$ cat src/rtl/gshare_predictor_if.sv
// Bundle between the fetch/execute pipeline and the gshare predictor:
// IF lookup request and prediction result, plus the EX resolution feedback.
`ifndef GSHARE_GHSR_WIDTH
`define GSHARE_GHSR_WIDTH 8
`endif

interface gshare_predictor_if #(
    parameter int GHSR_W = `GSHARE_GHSR_WIDTH
);
    logic [31:0]       if_pc;
    logic              if_valid;
    logic              pred_taken;
    logic              pred_btb_hit;
    logic [31:0]       pred_target;
    logic [31:0]       pred_next_pc;
    logic [GHSR_W-1:0] pred_ghsr;
    logic              ex_is_bj;
    logic [31:0]       ex_pc;
    logic [GHSR_W-1:0] ex_ghsr;
    logic              ex_branch_taken;
    logic [31:0]       ex_branch_target_pc;
    logic              ex_flush;
    logic              ex_update_ghsr;
    logic [GHSR_W-1:0] ex_ghsr_restore;

    modport master (
        output if_pc, if_valid,
        output ex_is_bj, ex_pc, ex_ghsr, ex_branch_taken, ex_branch_target_pc,
        output ex_flush, ex_update_ghsr, ex_ghsr_restore,
        input  pred_taken, pred_btb_hit, pred_target, pred_next_pc, pred_ghsr
    );

    modport slave (
        input  if_pc, if_valid,
        input  ex_is_bj, ex_pc, ex_ghsr, ex_branch_taken, ex_branch_target_pc,
        input  ex_flush, ex_update_ghsr, ex_ghsr_restore,
        output pred_taken, pred_btb_hit, pred_target, pred_next_pc, pred_ghsr
    );
endinterface

$ cat src/rtl/gshare_predictor.sv
// IF-stage gshare direction predictor (global history XOR PC into 2-bit
// counters) with a direct-mapped BTB; trained by EX-stage resolutions.
`ifndef GSHARE_GHSR_WIDTH
`define GSHARE_GHSR_WIDTH 8
`endif

module gshare_predictor #(
    parameter int GHSR_W    = `GSHARE_GHSR_WIDTH,
    parameter int BTB_IDX_W = 4
) (
    input  logic                clk,
    input  logic                reset_n,
    gshare_predictor_if.slave   bp_io
);
    localparam int PHT_N = 1 << GHSR_W;
    localparam int BTB_N = 1 << BTB_IDX_W;
    localparam int TAG_W = 32 - BTB_IDX_W - 2;

    function automatic logic [1:0] pht_next(input logic [1:0] ctr, input logic taken);
        logic [1:0] res;
        res = ctr;
        if (taken) begin
            if (ctr != 2'd3) res = ctr + 2'd1;
            else             res = ctr;
        end else begin
            if (ctr != 2'd0) res = ctr - 2'd1;
            else             res = ctr;
        end
        return res;
    endfunction

    logic [GHSR_W-1:0]    ghsr_q, ghsr_d;
    logic [1:0]           pht_q [PHT_N];
    logic [BTB_N-1:0]     btb_valid_q;
    logic [TAG_W-1:0]     btb_tag_q [BTB_N];
    logic [31:0]          btb_tgt_q [BTB_N];

    logic [BTB_IDX_W-1:0] if_btb_idx_s, ex_btb_idx_s;
    logic [TAG_W-1:0]     if_tag_s, ex_tag_s;
    logic [GHSR_W-1:0]    if_pht_idx_s, ex_pht_idx_s;
    logic                 hit_s, taken_s, btb_wr_s;
    logic [1:0]           pht_upd_s;

    assign if_btb_idx_s = bp_io.if_pc[BTB_IDX_W+1:2];
    assign if_tag_s     = bp_io.if_pc[31:BTB_IDX_W+2];
    assign if_pht_idx_s = bp_io.if_pc[GHSR_W+1:2] ^ ghsr_q;
    assign ex_btb_idx_s = bp_io.ex_pc[BTB_IDX_W+1:2];
    assign ex_tag_s     = bp_io.ex_pc[31:BTB_IDX_W+2];
    assign ex_pht_idx_s = bp_io.ex_pc[GHSR_W+1:2] ^ bp_io.ex_ghsr;
    assign btb_wr_s     = bp_io.ex_is_bj && bp_io.ex_branch_taken;
    assign pht_upd_s    = pht_next(pht_q[ex_pht_idx_s], bp_io.ex_branch_taken);

    // Outputs are forced to their idle values while reset is held.
    assign hit_s   = reset_n && btb_valid_q[if_btb_idx_s] && (btb_tag_q[if_btb_idx_s] == if_tag_s);
    assign taken_s = hit_s && pht_q[if_pht_idx_s][1];

    assign bp_io.pred_btb_hit = hit_s;
    assign bp_io.pred_taken   = taken_s;
    assign bp_io.pred_target  = hit_s ? btb_tgt_q[if_btb_idx_s] : 32'd0;
    assign bp_io.pred_next_pc = taken_s ? btb_tgt_q[if_btb_idx_s] : (bp_io.if_pc + 32'd4);
    assign bp_io.pred_ghsr    = reset_n ? ghsr_q : {GHSR_W{1'b0}};

    // History next state: EX repair overrides the speculative IF shift.
    always_comb begin
        ghsr_d = ghsr_q;
        if (bp_io.ex_flush || bp_io.ex_update_ghsr) begin
            ghsr_d = {bp_io.ex_ghsr_restore[GHSR_W-2:0], bp_io.ex_branch_taken};
        end else if (bp_io.if_valid && hit_s) begin
            ghsr_d = {ghsr_q[GHSR_W-2:0], taken_s};
        end else begin
            ghsr_d = ghsr_q;
        end
    end

    // History register.
    always_ff @(posedge clk) begin
        if (!reset_n) ghsr_q <= {GHSR_W{1'b0}};
        else          ghsr_q <= ghsr_d;
    end

    // Pattern history table: all counters reset to weakly not-taken.
    always_ff @(posedge clk) begin
        if (!reset_n) begin
            for (int i = 0; i < PHT_N; i++) pht_q[i] <= 2'd1;
        end else if (bp_io.ex_is_bj) begin
            pht_q[ex_pht_idx_s] <= pht_upd_s;
        end
    end

    // BTB valid bits: only taken resolutions allocate, nothing invalidates.
    always_ff @(posedge clk) begin
        if (!reset_n) begin
            btb_valid_q <= {BTB_N{1'b0}};
        end else if (btb_wr_s) begin
            btb_valid_q[ex_btb_idx_s] <= 1'b1;
        end
    end

    // BTB tag/target payload, qualified by the valid bits above.
    always_ff @(posedge clk) begin
        if (reset_n && btb_wr_s) begin
            btb_tag_q[ex_btb_idx_s] <= ex_tag_s;
            btb_tgt_q[ex_btb_idx_s] <= bp_io.ex_branch_target_pc;
        end
    end
endmodule

$ cat src/flat_wrapper.sv
// flat-port wrapper written by rule: the top's interface ports become plain ports
module gshare_predictor_flat 
#(
    parameter int GHSR_W    = `GSHARE_GHSR_WIDTH,
    parameter int BTB_IDX_W = 4
)
  (clk, reset_n, bp_io_if_pc, bp_io_if_valid, bp_io_ex_is_bj, bp_io_ex_pc, bp_io_ex_ghsr, bp_io_ex_branch_taken, bp_io_ex_branch_target_pc, bp_io_ex_flush, bp_io_ex_update_ghsr, bp_io_ex_ghsr_restore, bp_io_pred_taken, bp_io_pred_btb_hit, bp_io_pred_target, bp_io_pred_next_pc, bp_io_pred_ghsr);
  gshare_predictor_if #(.GHSR_W(GHSR_W)) bp_io_i ();
  input  logic clk;
  input  logic reset_n;
  input wire logic [$bits(bp_io_i.if_pc)-1:0] bp_io_if_pc;
  input wire logic [$bits(bp_io_i.if_valid)-1:0] bp_io_if_valid;
  input wire logic [$bits(bp_io_i.ex_is_bj)-1:0] bp_io_ex_is_bj;
  input wire logic [$bits(bp_io_i.ex_pc)-1:0] bp_io_ex_pc;
  input wire logic [$bits(bp_io_i.ex_ghsr)-1:0] bp_io_ex_ghsr;
  input wire logic [$bits(bp_io_i.ex_branch_taken)-1:0] bp_io_ex_branch_taken;
  input wire logic [$bits(bp_io_i.ex_branch_target_pc)-1:0] bp_io_ex_branch_target_pc;
  input wire logic [$bits(bp_io_i.ex_flush)-1:0] bp_io_ex_flush;
  input wire logic [$bits(bp_io_i.ex_update_ghsr)-1:0] bp_io_ex_update_ghsr;
  input wire logic [$bits(bp_io_i.ex_ghsr_restore)-1:0] bp_io_ex_ghsr_restore;
  output wire logic [$bits(bp_io_i.pred_taken)-1:0] bp_io_pred_taken;
  output wire logic [$bits(bp_io_i.pred_btb_hit)-1:0] bp_io_pred_btb_hit;
  output wire logic [$bits(bp_io_i.pred_target)-1:0] bp_io_pred_target;
  output wire logic [$bits(bp_io_i.pred_next_pc)-1:0] bp_io_pred_next_pc;
  output wire logic [$bits(bp_io_i.pred_ghsr)-1:0] bp_io_pred_ghsr;
  assign bp_io_i.if_pc = bp_io_if_pc;
  assign bp_io_i.if_valid = bp_io_if_valid;
  assign bp_io_i.ex_is_bj = bp_io_ex_is_bj;
  assign bp_io_i.ex_pc = bp_io_ex_pc;
  assign bp_io_i.ex_ghsr = bp_io_ex_ghsr;
  assign bp_io_i.ex_branch_taken = bp_io_ex_branch_taken;
  assign bp_io_i.ex_branch_target_pc = bp_io_ex_branch_target_pc;
  assign bp_io_i.ex_flush = bp_io_ex_flush;
  assign bp_io_i.ex_update_ghsr = bp_io_ex_update_ghsr;
  assign bp_io_i.ex_ghsr_restore = bp_io_ex_ghsr_restore;
  assign bp_io_pred_taken = bp_io_i.pred_taken;
  assign bp_io_pred_btb_hit = bp_io_i.pred_btb_hit;
  assign bp_io_pred_target = bp_io_i.pred_target;
  assign bp_io_pred_next_pc = bp_io_i.pred_next_pc;
  assign bp_io_pred_ghsr = bp_io_i.pred_ghsr;
  gshare_predictor #(.GHSR_W(GHSR_W), .BTB_IDX_W(BTB_IDX_W)) u_core (.clk(clk), .reset_n(reset_n), .bp_io(bp_io_i));
endmodule
$ cat config.mk
export PLATFORM = asap7
export DESIGN_NAME = gshare_predictor_flat
export DESIGN_NICKNAME = d
export VERILOG_FILES = /design/src/rtl/gshare_predictor_if.sv /design/src/rtl/gshare_predictor.sv /design/src/flat_wrapper.sv
export SDC_FILE = /design/constraint.sdc
export NUM_CORES = 2
export LEC_CHECK = 0
export BUFFER_PORTS_ARGS = -buffer_cell BUFx4_ASAP7_75t_R
export CORE_ASPECT_RATIO = 1.75
export CORE_UTILIZATION = 40
export CORNER = WC
export CTS_BUF_LIST = BUFx8_ASAP7_75t_R
export CTS_CLUSTER_SIZE = 20
export DETAILED_ROUTE_END_ITERATION = 6
export HOLD_SLACK_MARGIN = 5.0
export REMOVE_ABC_BUFFERS = 1
export SLEW_MARGIN = 30
export SYNTH_ARGS = -nofsm -noshare
export SYNTH_HDL_FRONTEND = slang
export SYNTH_SLANG_ARGS = --single-unit
$ cat constraint.sdc
# times in ps, capacitances in fF
create_clock -name clk -period 1080 [get_ports clk]
set_input_delay 54 -clock clk [delete_from_list [all_inputs] [get_ports clk]]
set_output_delay 54 -clock clk [all_outputs]
set_load 0.5 [all_outputs]
Yosys cells after proc, flatten, opt, wreduce, memory -nomap -nowiden
Memories as Yosys holds them, arrays and structs flattened. Cells that the tools add are included.

Bits of input ports: 119. Output and inout port bits: 74. Bits in registers: 24. Memories: 3. RAM bits: 1440.

Memory list: u_core.btb_tgt_q (depth 16, bits a word 32, read ports 1, clocked after memory_dff 0, wr ports 1, RTL line gshare_predictor.sv:36) `logic [31:0] btb_tgt_q [BTB_N];`; u_core.pht_q (depth 256, bits a word 2, read ports 2, clocked after memory_dff 0, wr ports 256, RTL line gshare_predictor.sv:33) `logic [1:0] pht_q [PHT_N];`; u_core.btb_tag_q (depth 16, bits a word 26, read ports 1, clocked after memory_dff 0, wr ports 1, RTL line gshare_predictor.sv:35) `logic [TAG_W-1:0] btb_tag_q [BTB_N];`.

Reductions and logical operators: 11. Add/sub/neg operators: 3. Order comparisons: 3. Mux-type cells: 21. Eq/ne operators: 2. Bitwise gates (word level): 3.

Operators with widths (count): 32-bit 2-to-1 mux (2); 32-bit by 3-bit adder with 32-bit output (second input constant) (1); 8-bit 2-to-1 mux (4); 26-bit == test (1); 16-bit OR (1); 8-bit bitwise XOR (2); 4-bit by 5-bit less-than comparator with 1-bit output (second input constant) (2); 1-bit 2-to-1 mux (9); 2-bit 2-to-1 mux (4); 1-bit logical AND (7); 1-bit binary-select mux with 4-bit select (1); 1-bit demux with 4-bit select (1); 4-bit by 1-bit greater-or-equal comparator with 1-bit output (second input constant) (1); 2-bit nonzero test (2); 2-bit by 1-bit adder with 2-bit output (second input constant) (1); 2-bit inequality test (second input constant) (1); 2-bit OR reduction (1); 2-bit by 1-bit subtractor with 2-bit output (second input constant) (1); 1-bit logical OR (1).

Depth between registers and ports, before layout
Depth in word-level cells: 7. Depth in mapped cells: 15.

Worst setup path before layout
No wires, ideal clock.

Path kind: input port to output port. Start point: input bp_io_if_pc[2]. End point: output bp_io_pred_next_pc[31]. Stages on the path: 14. Data arrival time: 712.1 ps. Path slack: 313.9 ps. Buffers on the path: 4. Path through: BUFx6f BUFx3 BUFx3 BUFx2 AND5x1 AND4x1 AND4x1 AND3x1 AND3x1 AND3x1 AND2x2 XNOR2x2 AO21x1 OA21x2.

Longest elaborated chain between the ends: 6.

RTL lines: start, declared (RTL line flat_wrapper.sv:11) `input wire logic [$bits(bp_io_i.if_pc)-1:0] bp_io_if_pc;`; parallel branches: the longest is 5 deep, another holds memory read 256 x 2 bit; 32-bit 2-to-1 mux * (RTL line gshare_predictor.sv:60) `assign bp_io.pred_next_pc = taken_s ? btb_tgt_q[if_btb_idx_s] : (bp_io.if_pc + 32'd4);`; end, declared (RTL line flat_wrapper.sv:24) `output wire logic [$bits(bp_io_i.pred_next_pc)-1:0] bp_io_pred_next_pc;`.

Mark *: on every way between the ends. The select of a mux whose other input is x is not followed.

Worst setup path after layout
Start point: register u_core.ghsr_q[2]. End point: output bp_io_pred_next_pc[8].

Longest elaborated chain between the ends: 4.

RTL lines: start, declared (RTL line gshare_predictor.sv:32) `logic [GHSR_W-1:0] ghsr_q, ghsr_d;`; start signal, assigned (RTL line gshare_predictor.sv:77) `if (!reset_n) ghsr_q <= {GHSR_W{1'b0}};`; start signal, assigned (RTL line gshare_predictor.sv:78) `else ghsr_q <= ghsr_d;`; 8-bit bitwise XOR (RTL line gshare_predictor.sv:46) `assign if_pht_idx_s = bp_io.if_pc[GHSR_W+1:2] ^ ghsr_q;`; memory read 256 x 2 bit; 1-bit logical AND (RTL line gshare_predictor.sv:55) `assign taken_s = hit_s && pht_q[if_pht_idx_s][1];`; 32-bit 2-to-1 mux (RTL line gshare_predictor.sv:60).

No other way between the ends.

==> flow_summary_export.csv <==
group,metric,value,unit
grt,grt_pass1_wl,45.6,mm
detailed_routing,wl_m2,10.8,mm
layout,fin_cells,10200,
die,die_h,71.3,um
timing,fin_crit_sh,0.978,
power_and_ir_drop,leakage,14600,nW
timing,period_minus_slack,1056,ps
synthesis,async_reset_ff_frac,0,
detailed_routing,wl_m3,17.2,mm
timing,slew_violations,0,
detailed_routing,top_layer_used,"M7",
grt,grt_pass1_vias,73600,
synthesis,synth-seq-cells,1464,
cts,clock-root-buffer,"BUFx8",
layout,diodes,0,
synthesis,synthFlopType,"DFFHQNx1",
critical_path,worstPathRequired,1026,ps
synthesis,syn_inst,9281,
cts,cts.sinks,1464,
power_and_ir_drop,p_per_area,2960,nW/um2
layout,mostFrequentLayoutCells,"1,702 x AO21x1, 1,463 x DFFHQNx1, 1,068 x INVx1",
cts,insertion_delay,177,ps
critical_path,critPathKind,"reg -> out",
synthesis,synth_xor_area_frac,0.00934,
synthesis,seq_area_frac_synth,0.389,
layout,layout_commonest_cell,"AO21x1",
grt,grt_overflow,0,
detailed_routing,avgViaCountPerCell,8.14,
die,fp-row-count,256,
layout,area_growth,7.11,%
timing,finalClockSkew,16.0,ps
detailed_routing,wl_per_cell,3.16,um
power_and_ir_drop,ir_worst_vdd,1100,uV
detailed_routing,wl_m4,2.98,mm
placed_design,gp_congestion,0.612,
die,pin_count,193,
synthesis,synth_compound_area_frac,0.260,
synthesis,synth_fa_ha_area_frac,0.000239,
cts,clockBufferDepth,4,
layout,regArea,427,um2
detailed_routing,first_iter_violations,1701,
critical_path,cp-start-kind,"flop",
synthesis,synth_simple_gate_area_frac,0.249,
timing,max_freq,947,MHz
critical_path,crit_arrival,1002,ps
critical_path,reg2reg_slack,215,ps
timing,slew_headroom,0.238,
layout,fin_nets,9557,
detailed_routing,vias,83100,
timing,setup_violations,0,
detailed_routing,first_pass_iters,4,
synthesis,yosysUniqueCellTypes,43,
grt,grt_max_degree,86,
synthesis,synth_comb_area_leader,"compound AO/OA/AOI/OAI gates",
timing,final.setup.worst_slack,24.0,ps
detailed_routing,drcViolationCount,0,
flow_run,maxCapViolations,0,
layout,fillCellCount,13500,
cts,htreeDepth,4,
worst_hold_path,hold_class,"in -> reg",
critical_path,cp-end-kind,"output pin",
detailed_routing,wirelength,32.2,mm
timing,hold_viol,0,
placed_design,place_ws,67.4,ps
critical_path,crit_fanout,32,
synthesis,avgSynthCellArea,0.118,um2
cts,clkTransAtPathRegs,24,ps
synthesis,syn_area,1100,um2
grt,grt_usage,0.125,
layout,multi_input_area,569,um2
cts,cts_tree,"done",
power_and_ir_drop,total_power,3.48,mW
die,die-area,2970,um2
timing,worst_slew_pin_slew,244,ps
placed_design,dp.cells,9562,
status,status,"finished clean",
cts,numCtsBuffers,176,
placed_design,dp_hpwl,20.5,mm
detailed_routing,ant_nets,0,
synthesis,yosys_warnings,1,
die,core,2740,um2
layout,layout-drive-gt1-share,0.259,
die,die_w,41.6,um
die,initial_core_util,0.402,
placed_design,port_buffers,189,
-- metal layers --
| metal | vias to the layer above | global-route usage |
|---|---|---|
| M7 | - | 0.000534 |
| M6 | 8 | 0 |
| M5 | 26 | 0.0309 |
| M4 | 618 | 0.0261 |
| M3 | 4921 | 0.289 |
| M2 | 46400 | 0.253 |
| M1 | 31100 | - |
-- critical path, cell delays in order, from the launching register on --
cell and delay [ps]:
DFFHQNx1 114, XNOR2x2 107, AND2x2 98, OA21x2 52
OR4x1 63, OAI21x1 39, AO211x2 50, OA221x2 36
OA222x2 72, NAND2x1 24, BUFx6f 43, AO22x1 52
BUFx4 41
-- through the flow --
step	util	TNS, ps	instance area [um2]	hold WS (ps)
final	0.430	0	1180	26.1
after global routing	0.430	-0.224	1180	6.77
after CTS	0.426	0	1170	5.42
after detailed placement	0.403	0	1100	97.4
after global placement	0.402	0	1100	96.8
after floorplan	-	-309530	1040	66.2
-- final timing paths --
kind,endpoint,startpoint,depth (start not counted)
worst min-delay path,u_core.btb_tag_q[6][2],bp_io_ex_pc[4],4
worst min register to register,u_core.btb_valid_q[10],u_core.btb_valid_q[10],2
worst max register to register,u_core.ghsr_q[0],u_core.ghsr_q[2],13
worst max-delay path,bp_io_pred_next_pc[8],u_core.ghsr_q[2],12
-- flip-flops by register name, indices dropped and copies added, names as in the netlist --
register and flops:
u_core.btb_tag_q 416, u_core.btb_tgt_q 512, u_core.btb_valid_q 16, u_core.ghsr_q 8, u_core.pht_q 512
-- final cells by class --
class / instances / area share
multi-input combinational: 6022 / 0.484
clock inverter: 86 / 0.00380
clock buffer: 213 / 0.0317
timing repair buffer: 766 / 0.0646
tap: 641 / 0.0159
sequential: 1464 / 0.363
inverter: 1008 / 0.0377
-- cell usage after synthesis (all sizes together) (2+ instances only) --
cell	count	area (um2)
AO32	19	2.22
AOI221	2	0.408
OR2	54	4.72
AOI22	16	2.33
NOR3	12	1.92
AO221	20	2.92
INV	1008	44.1
OR5	3	0.350
BUF	787	58.7
OAI21	90	10.5
OA21	398	40.6
OA222	7	1.22
AND5	4	0.467
AO211	2	0.467
AND3	623	54.5
NAND3	8	1.28
AO22	61	8.00
XNOR2	39	6.25
XOR2	25	4.01
AOI211	2	0.350
NOR2	944	82.6
AO21	1702	149
NAND2	703	61.5
OA211	422	49.2
AND2	489	42.8
AOI21	24	2.80
OR4	49	5.00
OA33	5	0.729
AO222	6	1.05
OA221	3	0.700
AND4	24	2.45
AO33	16	2.33
OAI22	69	10.1
MAJ	2	0.262
DFFHQN	1464	427
OR3	177	15.5
-- logic make-up after synthesis --
kind of cell             Yosys count
AO/OA/AOI/OAI                   2866
adder cells (fa/ha/maj)            2
buffers and inverters           1795
flip-flops                      1464
AND/OR/NAND/NOR                 3090
XOR/XNOR                          64
-- power by group --
part           switching [mW]  internal (mW)  total, mW
Combinational           0.396          0.423      0.828
Clock                   0.462          0.534      0.997
Sequential              0.117           1.54       1.66
-- repair_timing --
action                                  CTS  global route
setup buffers                            12             4
hold endpoints to repair                960             0
hold buffers                            284             0
resized for setup                        13             5
endpoints found under the setup margin   33            32
pin swaps                                 2             2
No activity file was read; power rests on OpenSTA's default activity.
